--- src/rtl/ofifo_align.sv ---
// ofifo_align: per-column circular FIFOs that absorb skewed MAC column
// writes and release one aligned row of psums per accepted read.
module ofifo_align #(
   parameter int unsigned col     = 8,
   parameter int unsigned bw_psum = 11,
   parameter int unsigned depth   = 16
) (
   input  logic                     clk,
   input  logic                     reset,
   input  logic [col-1:0]           wr,
   input  logic [col*bw_psum-1:0]   in,
   input  logic                     rd,
   output logic [col*bw_psum-1:0]   out,
   output logic                     o_rd_vld,
   output logic                     o_valid,
   output logic                     o_full,
   output logic                     o_err
);

   localparam int unsigned AW = $clog2(depth);
   localparam logic [AW:0] PTR_ONE = (AW+1)'(1);

   logic [bw_psum-1:0]     mem  [col][depth];
   logic [AW:0]            wptr [col];
   logic [AW:0]            rptr [col];
   logic [col-1:0]         full_c;
   logic [col-1:0]         empty_c;
   logic [col-1:0]         wr_ok;
   logic [col*bw_psum-1:0] head;
   logic                   rd_acc;

   // Per-column status flags, accepted writes and head word, all from pre-edge state
   always_comb begin
      full_c  = '0;
      empty_c = '0;
      wr_ok   = '0;
      head    = '0;
      for (int unsigned i = 0; i < col; i++) begin
         empty_c[i] = (wptr[i] == rptr[i]);
         full_c[i]  = (wptr[i][AW-1:0] == rptr[i][AW-1:0]) &&
                      (wptr[i][AW] != rptr[i][AW]);
         wr_ok[i]   = wr[i] & ~full_c[i];
         head[i*bw_psum +: bw_psum] = mem[i][rptr[i][AW-1:0]];
      end
   end

   assign o_valid = &(~empty_c);
   assign o_full  = |full_c;
   assign rd_acc  = rd & o_valid;

   // Column storage; contents are deliberately not reset
   always_ff @(posedge clk) begin
      if (!reset) begin
         for (int unsigned i = 0; i < col; i++) begin
            if (wr_ok[i])
               mem[i][wptr[i][AW-1:0]] <= in[i*bw_psum +: bw_psum];
         end
      end
   end

   // Write pointers advance per column; read pointers advance together on an accepted read
   always_ff @(posedge clk) begin
      if (reset) begin
         for (int unsigned i = 0; i < col; i++) begin
            wptr[i] <= '0;
            rptr[i] <= '0;
         end
      end else begin
         for (int unsigned i = 0; i < col; i++) begin
            if (wr_ok[i])
               wptr[i] <= wptr[i] + PTR_ONE;
            if (rd_acc)
               rptr[i] <= rptr[i] + PTR_ONE;
         end
      end
   end

   // Registered row output, read-valid strobe and sticky overflow flag
   always_ff @(posedge clk) begin
      if (reset) begin
         out      <= '0;
         o_rd_vld <= 1'b0;
         o_err    <= 1'b0;
      end else begin
         o_rd_vld <= rd_acc;
         if (rd_acc)
            out <= head;
         if (|(wr & full_c))
            o_err <= 1'b1;
      end
   end

endmodule

--- config.mk ---
export PLATFORM = ihp-sg13g2
export DESIGN_NAME = ofifo_align
export DESIGN_NICKNAME = d
export VERILOG_FILES = /design/src/rtl/ofifo_align.sv
export SDC_FILE = /design/constraint.sdc
export NUM_CORES = 2
export LEC_CHECK = 0
export BUFFER_PORTS_ARGS = -buffer_cell sg13g2_buf_2
export CAP_MARGIN = 20
export CORE_MARGIN = 20
export CORE_UTILIZATION = 55
export CTS_CLUSTER_DIAMETER = 100
export DETAILED_ROUTE_END_ITERATION = 10
export GPL_ROUTABILITY_DRIVEN = 0
export PLACE_DENSITY = 0.83
export SLEW_MARGIN = 20
export SYNTH_ARGS = -nofsm -noshare
export SYNTH_HDL_FRONTEND = slang
export SYNTH_SLANG_ARGS = --single-unit
--- constraint.sdc ---
create_clock -name clk -period 3.1 [get_ports clk]
set_input_delay 0.155 -clock clk [delete_from_list [all_inputs] [get_ports clk]]
set_output_delay 0.155 -clock clk [all_outputs]
set_load 0.01 [all_outputs]
--- ihp-sg13g2_excerpts/config.mk ---
# From ihp-sg13g2/config.mk (excerpt)
# A value set with ?= is a default, which the design's own settings replace.
export DONT_USE_CELLS += \
sg13g2_lgcp_1 \
sg13g2_sighold \
sg13g2_slgcp_1 \
sg13g2_dfrbp_2
export IO_PLACER_V ?= Metal2
export IO_PLACER_H ?= Metal3
export MIN_ROUTING_LAYER    ?= Metal2
export MAX_ROUTING_LAYER    ?= Metal5
--- ihp-sg13g2_excerpts/tech.lef ---
# From ihp-sg13g2/lef/sg13g2_tech.lef (excerpt)
LAYER Metal2
  TYPE ROUTING ;
  DIRECTION VERTICAL ;
  PITCH 0.48 ;
  WIDTH 0.20 ;
END Metal2
LAYER Metal3
  TYPE ROUTING ;
  DIRECTION HORIZONTAL ;
  PITCH 0.42 ;
  WIDTH 0.20 ;
END Metal3
LAYER Metal4
  TYPE ROUTING ;
  DIRECTION VERTICAL ;
  PITCH 0.48 ;
  WIDTH 0.20 ;
END Metal4
LAYER Metal5
  TYPE ROUTING ;
  DIRECTION HORIZONTAL ;
  PITCH 0.42 ;
  WIDTH 0.20 ;
END Metal5
# From ihp-sg13g2/lef/sg13g2_stdcell.lef (excerpt)
SITE CoreSite
  CLASS CORE ;
  SIZE 0.48 BY 3.78 ;
END CoreSite
--- ihp-sg13g2_excerpts/setRC.tcl ---
# From ihp-sg13g2/setRC.tcl (excerpt)
# kohm/um and pF/um, for estimates until the routed wires are extracted.
set_layer_rc -layer Metal2 -resistance 2.53519E-03 -capacitance 1.69121E-04
set_layer_rc -layer Metal3 -resistance 1.54329E-03 -capacitance 1.82832E-04
set_layer_rc -layer Metal4 -resistance 6.31424E-04 -capacitance 1.66454E-04
set_layer_rc -layer Metal5 -resistance 6.84051E-04 -capacitance 8.57431E-05
set_wire_rc -signal -resistance 2.07259E-03 -capacitance 1.73072E-04
set_wire_rc -clock -resistance 2.48603E-03 -capacitance 1.44812E-04
--- ihp-sg13g2_excerpts/cells.lib ---
/* An excerpt, not the whole library; the values are those that the flow read. It holds, for a
   selection of cell families, the type with the most total area after synthesis. It also covers
   part of the worst setup path after layout. Delay tables are given for some arcs of that path, cut
   to the rows and columns near its slews and loads. Of an arc's conditions, only those that set its
   delay on the path are kept. The other tables are samples, cut to their first index points.
   Everything else is left out. */
/* ihp-sg13g2/lib/sg13g2_stdcell_typ_1p20V_25C.lib */
library (sg13g2_stdcell_typ_1p20V_25C) {
  delay_model : table_lookup;
  capacitive_load_unit (1,pf);
  leakage_power_unit : "1pW";
  time_unit : "1ns";
  voltage_unit : "1V";
  nom_temperature : 25;
  nom_voltage : 1.2;
  operating_conditions (sg13g2_stdcell_typ_1p20V_25C) {
    process : 1;
    temperature : 25;
    voltage : 1.2;
  }
  power_lut_template (POWER_7x7ds1) {
    variable_1 : input_transition_time;
    variable_2 : total_output_net_capacitance;
  }
  lu_table_template (TIMING_DELAY_7x7ds1) {
    variable_1 : input_net_transition;
    variable_2 : total_output_net_capacitance;
  }
  power_lut_template (passive_POWER_7x1ds1) {
    variable_1 : input_transition_time;
  }
  cell (sg13g2_a21o_1) {
    area : 12.7008;
    cell_leakage_power : 158.296;
    pin (X) {
      direction : "output";
      function : "((A1*A2)+B1)";
      timing () {
        related_pin : "B1";
        timing_sense : positive_unate;
        timing_type : combinational;
        when : "(A1 * !A2)";
        cell_rise (TIMING_DELAY_7x7ds1) {
          index_1 ("0.0186, 0.0966, 0.174");
          index_2 ("0.001, 0.0234");
          values ( \
            "0.0528939, 0.119182", \
            "0.0869486, 0.154797", \
            "0.1082, 0.178382" \
          );
        }
      }
    }
    pin (A1) {
      direction : "input";
      capacitance : 0.00271758;
    }
    pin (A2) {
      direction : "input";
      capacitance : 0.00280734;
    }
    pin (B1) {
      direction : "input";
      capacitance : 0.00263163;
    }
  }
  cell (sg13g2_buf_1) {
    area : 7.2576;
    cell_leakage_power : 110.317;
    pin (X) {
      direction : "output";
      function : "A";
    }
    pin (A) {
      direction : "input";
      capacitance : 0.00226339;
    }
  }
  cell (sg13g2_buf_8) {
    area : 23.5872;
    pin (X) {
      direction : "output";
      function : "A";
      timing () {
        related_pin : "A";
        timing_sense : positive_unate;
        timing_type : combinational;
        cell_fall (TIMING_DELAY_7x7ds1) {
          index_1 ("0.6408, 1.263");
          index_2 ("0.001, 0.1872, 0.312");
          values ( \
            "0.209615, 0.292884, 0.329405", \
            "0.270826, 0.368124, 0.405768" \
          );
        }
      }
    }
    pin (A) {
      direction : "input";
      capacitance : 0.00856578;
    }
  }
  cell (sg13g2_dfrbpq_1) {
    area : 48.9888;
    cell_leakage_power : 510.516;
    pin (Q) {
      direction : "output";
      function : "IQ";
      timing () {
        related_pin : "CLK";
        timing_sense : non_unate;
        timing_type : rising_edge;
        cell_rise (TIMING_DELAY_7x7ds1) {
          index_1 ("0.0186, 0.0966");
          index_2 ("0.001, 0.0234");
          values ( \
            "0.156312, 0.221556", \
            "0.193883, 0.259702" \
          );
        }
      }
    }
    pin (CLK) {
      direction : "input";
      capacitance : 0.00276968;
      internal_power () {
        rise_power (passive_POWER_7x1ds1) {
          index_1 ("0.0186, 0.0966, 0.174");
          values ( \
            "0.0110468, 0.0106605, 0.0106869" \
          );
        }
      }
    }
    pin (D) {
      direction : "input";
      capacitance : 0.00141962;
    }
    pin (RESET_B) {
      direction : "input";
      capacitance : 0.00508666;
    }
    ff (IQ,IQN) {
      clear : "RESET_B'";
      clocked_on : "CLK";
      next_state : "D";
    }
  }
  cell (sg13g2_inv_1) {
    area : 5.4432;
    pin (Y) {
      direction : "output";
      function : "!(A)";
      timing () {
        related_pin : "A";
        timing_sense : negative_unate;
        timing_type : combinational;
        cell_fall (TIMING_DELAY_7x7ds1) {
          index_1 ("0.174, 0.3294, 0.6408, 1.263");
          index_2 ("0.001, 0.0234");
          values ( \
            "0.0504068, 0.151895", \
            "0.0639681, 0.20284", \
            "0.0825663, 0.278092", \
            "0.10692, 0.382434" \
          );
        }
      }
    }
    pin (A) {
      direction : "input";
      capacitance : 0.00286745;
    }
  }
  cell (sg13g2_mux2_1) {
    area : 18.144;
    cell_leakage_power : 246.339;
    pin (X) {
      direction : "output";
      function : "(!S*A0)+(S*A1)";
      internal_power () {
        related_pin : "S";
        rise_power (POWER_7x7ds1) {
          index_1 ("0.0186, 0.0966");
          index_2 ("0.001, 0.0234, 0.039");
          values ( \
            "0.00907677, 0.00945737, 0.00948487", \
            "0.00898543, 0.00934673, 0.00940513" \
          );
        }
      }
    }
    pin (A0) {
      direction : "input";
      capacitance : 0.00278055;
    }
    pin (A1) {
      direction : "input";
      capacitance : 0.00288461;
    }
    pin (S) {
      direction : "input";
      capacitance : 0.00505031;
    }
  }
  cell (sg13g2_nand4_1) {
    area : 10.8864;
    pin (Y) {
      direction : "output";
      function : "!(A*B*C*D)";
      timing () {
        related_pin : "A";
        timing_sense : negative_unate;
        timing_type : combinational;
        cell_fall (TIMING_DELAY_7x7ds1) {
          index_1 ("0.0966, 0.174, 0.3294");
          index_2 ("0.039, 0.0648");
          values ( \
            "0.392465, 0.595222", \
            "0.426483, 0.629321", \
            "0.492718, 0.69756" \
          );
        }
      }
    }
    pin (A) {
      direction : "input";
      capacitance : 0.00287103;
    }
    pin (B) {
      direction : "input";
      capacitance : 0.00301034;
    }
    pin (C) {
      direction : "input";
      capacitance : 0.00302907;
    }
    pin (D) {
      direction : "input";
      capacitance : 0.00299934;
    }
  }
  cell (sg13g2_nor2b_1) {
    area : 9.072;
    pin (Y) {
      direction : "output";
      function : "!(A+!B_N)";
      timing () {
        related_pin : "A";
        timing_sense : negative_unate;
        timing_type : combinational;
        cell_rise (TIMING_DELAY_7x7ds1) {
          index_1 ("0.0966, 0.174");
          index_2 ("0.001, 0.0234");
          values ( \
            "0.0582541, 0.20336", \
            "0.0706163, 0.236802" \
          );
        }
      }
    }
    pin (A) {
      direction : "input";
      capacitance : 0.00292348;
    }
    pin (B_N) {
      direction : "input";
      capacitance : 0.00226593;
    }
  }
}
# --- After elaboration in Yosys (flattened, before gate mapping) ---
# Memories as Yosys holds them, arrays and structs flattened.
# Cells that the tools add are included.
classes:
  order_cmp: 24
  n_addsub: 16
  eq_ne: 24
  muxes: 93
  n_reduce_logical: 19
  n_bitwise: 51
ops:
  columns: ["operator", "count"]
  rows:
  - ["$mux 176", 8]
  - ["$bmux 11 s4", 8]
  - ["$demux 11 s4", 8]
  - ["$mux 11", 24]
  - ["$add 5x1->5 const B", 16]
  - ["$ge 5x5->1 const B", 16]
  - ["$mux 5", 16]
  - ["$not 4->5", 16]
  - ["$eq 5x5->1", 8]
  - ["$lt 5x1->1 const B", 8]
  - ["$eq 4x4->1", 8]
  - ["$mux 1", 29]
  - ["$logic_and 1x1->1", 16]
  - ["$or 1x1->1", 16]
  - ["$reduce_or 8->1", 2]
  - ["$and 1x1->1", 9]
  - ["$and 8x8->8", 1]
  - ["$ne 1x1->1", 8]
  - ["$not 1->1", 8]
  - ["$not 8->8", 1]
  - ["$reduce_and 8->1", 1]
word_totals:
  regBits: 90
  input_bits: 99
  memories: 3
  out_inout_bits: 92
  elab_cells: 233
  ram_bits: 1488
mem_list:
  columns: ["memory", "depth", "word_bits", "rd", "rd_clocked_by_memory_dff", "write_ports", "line_no", "text"]
  rows:
  - ["mem", 8, 176, 8, 0, 8, "23", "logic [bw_psum-1:0] mem [col][depth];"]
  - ["rptr", 8, 5, 8, 0, 8, "25", "logic [AW:0] rptr [col];"]
  - ["wptr", 8, 5, 8, 0, 8, "24", "logic [AW:0] wptr [col];"]

# --- Depth between registers and ports, before layout ---
logic_depth:
  word_depth: 8
  ltp_mapped: 12

# --- Worst setup path after synthesis ---
# OpenSTA, ideal clock, no wires.
synth_timing:
  path_type: "register to register"
  from: "memory rptr[0][32] in the netlist's numbering"
  to: "register out[21]"
  path_slack_ns: 1.624
  setup_ns: 0.119
  path_buffers: 6
  arrival_ns: 1.357
  path_stages_with_launch: 13
  path_cell_list: "dfrbpq_1 buf_4 xor2_1 nor4_1 buf_4 a221oi_1 and4_1 buf_4 nor2_2 buf_8 buf_16 buf_16 a21o_1"
synth_rtl:
  columns: ["element", "line_no", "text"]
  rows:
  - ["start: declaration", "25", null]
  - ["end signal: assignment", "81", "out <= '0;"]
  - ["end signal: assignment", "87", "out <= head;"]
  - ["end: declaration", "13", "output logic [col*bw_psum-1:0] out,"]

# --- Use of the excerpt's cells after synthesis ---
synth_cell_usage:
  columns: ["lib_cell", "count", "area_um2"]
  rows:
  - ["dfrbpq_1", 1578, 77304.3]
  - ["mux2_1", 1424, 25837.1]
  - ["buf_1", 309, 2242.6]
  - ["a21o_1", 94, 1193.9]
  - ["nor2b_1", 122, 1106.8]
  - ["buf_8", 15, 353.8]
  - ["nand4_1", 29, 315.7]
  - ["inv_1", 47, 255.8]
  - ["other types (30)", 1164, 24995.0]
  - ["total", 4782, 133605.0]

# --- Worst setup path after layout, arc by arc ---
# Extracted parasitics: loads include the wires, and delays are computed at the effective capacitance, not at the whole load.
layout_launch:
  path_type: "register to register"
  launch_clock_arrival_ns: 0.4271
layout_path_arcs:
  columns: ["lib_cell", "arc", "edges", "input_wire_delay_ns", "in_slew_ns", "fanout", "load_cap_pF", "arc_delay_ns"]
  rows:
  - ["dfrbpq_1", "CLK to Q", "rise to rise", 0.0000, 0.0242, 2, 0.0158, 0.2022]
  - ["xor2_1", "A to X", "rise to rise", 0.0002, 0.0725, 4, 0.0401, 0.3272]
  - ["inv_1", "A to Y", "rise to fall", 0.0006, 0.3489, 1, 0.0037, 0.0821]
  - ["a22oi_1", "A1 to Y", "fall to rise", 0.0000, 0.0645, 4, 0.0304, 0.2453]
  - ["nand4_1", "A to Y", "rise to fall", 0.0011, 0.2813, 6, 0.0626, 0.6573]
  - ["buf_8", "A to X", "fall to fall", 0.0006, 0.6993, 8, 0.0860, 0.2522]
  - ["buf_1", "A to X", "fall to fall", 0.0038, 0.0700, 8, 0.0446, 0.1768]
  - ["buf_1", "A to X", "fall to fall", 0.0019, 0.1429, 8, 0.0323, 0.1748]
  - ["nor2b_1", "A to Y", "fall to rise", 0.0002, 0.1064, 1, 0.0057, 0.0906]
  - ["a21o_1", "B1 to X", "rise to rise", 0.0000, 0.0775, 1, 0.0044, 0.0888]
layout_capture:
  arrival_ns: 2.7329
  t_required_ns: 3.4235
  path_slack_ns: 0.6906

==> results.py <==
metrics = {
    "floorplanning": {
        "die_area_sq_um": 284000,
        "initial_core_util": 0.556,
        "ios": 191,
        "die_y_um": 533,
        "die_x_um": 533,
        "taps": 0,
        "rows": 129,
        "coreArea_sq_um": 240000,
    },
    "cells_and_area": {
        "drive_above_1_share": 0.0786,
        "final_nets": 6933,
        "fillCellCount": 9947,
        "area_growth_syn_to_layout_pct": 18.2,
        "post-route-util": 0.657,
        "antenna_cells": 0,
        "multi_input_area_sq_um": 50200,
        "layout_common_cells": "dfrbpq_1, tiehi, mux2_1",
        "instances_no_fill": 6841,
        "register_area_sq_um": 77300,
    },
    "worst_setup_path": {
        "r2r_cells": 9,
        "slowest_stage": "nand4_1",
        "max_stage_delay_ns": 0.66,
        "crit_path_max_fanout": 8,
        "critPathKind": "reg -> reg",
        "crit_cells": 9,
        "critPathTopFamily": "simple AND/OR/NAND/NOR gates",
        "arrival_ns": 2.73,
        "crit_path_frequent_cell": "buf_1",
        "cp_cell_sequence": "xor2_1 -> inv_1 -> a22oi_1 -> nand4_1 -> buf_8 -> buf_1 -> buf_1 -> nor2b_1 -> a21o_1",
        "crit_buf_inv": 4,
        "critPathLaunchType": "flip-flop",
        "crit_path_end_kind": "flip-flop",
        "cp.required_ns": 3.42,
    },
    "cts": {
        "cts-resized-gates": 0,
        "clkLatencyLatePin_ns": 0.45,
        "clock_path_buffers": 4,
        "clk_pin_slew_worst_paths_ns": 0.02,
        "cts_made_buffers": 247,
        "clock-root-buffer": "buf_16",
        "postCtsSetupBuffers": 0,
        "clkSinkCount": 1578,
        "htree_num_levels": 5,
        "tritoncts": "done",
    },
    "yosys": {
        "yosys_register_bits": 1578,
        "yosysSeqAreaShare": 0.579,
        "synth_cells": 4782,
        "yosys_warnings": 1,
        "avgSynthCellArea_sq_um": 27.9,
        "synthFlopType": "dfrbpq_1",
        "synth_area_sq_um": 134000,
        "ys_types": 38,
    },
    "grt": {
        "antenna_found_initial": 4,
        "grt_first_pass_wirelength_um": 353000,
        "overflow": 0,
        "grt_max_degree": 17,
        "grt_pass1_vias": 45900,
        "grt_use_total": 0.103,
    },
    "sta": {
        "skew_ns": 0.0241,
        "hold_viol_final": 0,
        "max_freq_ghz": 0.415,
        "setup_violations": 0,
        "finalCritPeriodShare": 0.777,
        "maxSlewHeadroom": 0.695,
        "setup_tns_ns": 0,
        "grt_setup_unrepaired": "false",
        "maxSlewViolCount": 0,
        "fanout_violations": 1,
        "final.min_clock_period_ns": 2.41,
        "tightest_slew_ns": 0.764,
    },
    "placement": {
        "dpl.hpwl_um": 172000,
        "io_buffers": 190,
        "placedCellCount": 6494,
    },
    "power_and_ir_drop": {
        "power.total_mw": 51.1,
        "ir_worst_vdd_mv": 7.32,
        "powerDensity_nw_per_um2": 324,
        "power.leakage_nw": 6360,
    },
    "worst_hold_path": {
        "hold_path.class": "in -> reg",
        "min_delay_path_depth": 3,
    },
    "detailed_routing": {
        "wire_per_inst_um": 34.0,
        "drt-total-wl_um": 233000,
        "drc_errors": 0,
        "vias": 41500,
        "viasPerCell": 6.07,
        "antenna_left": 0,
        "drtPass1Iterations": 5,
        "drt_iter0_markers": 1796,
    },
    "outcome": {
        "status": "finished, violations left",
        "violations": "fanout limit",
    },
    "run": {
        "drv_cap": 0,
    },
}
[final timing paths]
kind	startpoint	end	slack, ns
max	wptr[7][4]$_SDFFCE_PP0P_	out[28]$_SDFFE_PP0P_	0.69
min reg2reg	out[35]$_SDFFE_PP0P_	out[35]$_SDFFE_PP0P_	0.31
max reg2reg	wptr[7][4]$_SDFFCE_PP0P_	out[28]$_SDFFE_PP0P_	0.69
min	in[65]	mem[1][219]$_DFFE_PP_	0.1
[cell usage after synthesis, drive strengths merged (30+ instances only)]
cell type / count / area, sq um
dfrbpq: 1578 / 77300
mux2: 1424 / 25800
buf: 577 / 5790
mux4: 440 / 16800
nor2b: 122 / 1110
a21o: 94 / 1190
nor2: 94 / 686
nand2: 90 / 744
inv: 47 / 256
xor2: 47 / 682
xnor2: 35 / 508
nand3: 34 / 308
nor4: 33 / 697
nor3: 30 / 294
[what timing repair did]
item,in CTS,in global routing
setup endpoints to repair,0,0
endpoints found under the hold margin,574,0
hold buffers,91,0
[sequential cells by signal (all words and copies together), names as in the netlist]
signal,count
rptr,40
out,88
mem,1408
o_err,1
o_rd_vld,1
wptr,40
[power by group]
group          switching (mW)  total [mW]  internal [mW]
registers               0.602        30.4           29.8
logic                    1.08        2.74           1.66
clock network            6.04        17.9           11.9
total                    7.72        51.1           43.4
[metal layers]
layer	track usage	routed length [um]	up-vias
Metal2	0.258	128000	19400
Metal1	-	-	21600
Metal3	0.163	100000	522
Metal4	0.00162	3920	12
Metal5	0	33	-
[layout make-up]
class / count / area share
clock buffers: 254 / 0.0728
clock inverters: 2 / 0.0000805
inverters: 47 / 0.00162
multi-input cells: 2579 / 0.318
flip-flops and latches: 1578 / 0.490
tie cells: 1578 / 0.0725
repair buffers: 803 / 0.0449
[per-stage QoR]
stage | worst slack [ns] | cell area [sq um] | hold slack [ns]
6_report | 0.691 | 158000 | 0.0956
5_1_grt | 0.422 | 158000 | 0.00610
2_1_floorplan | 1.62 | 145000 | 0.298
4_1_cts | 0.625 | 158000 | 0.00520
3_3_place_gp | 0.612 | 145000 | 0.299
3_5_place_dp | 0.684 | 145000 | 0.301
[logic make-up after synthesis]
family	Yosys count	share of synthesized area
xor+xnor	82	0.00891
mux	1864	0.319
simple gates	481	0.0350
buf+inv	624	0.0452
compound gates	152	0.0133
other cells	1	0.0000543
flops	1578	0.579
[tightest hold or removal path: cells and delay by family]
kind / cells / cell delay, ns
buf+inv: 2 / 0.20
mux: 1 / 0.13
Note: power is estimated with default switching activity, not from simulation.
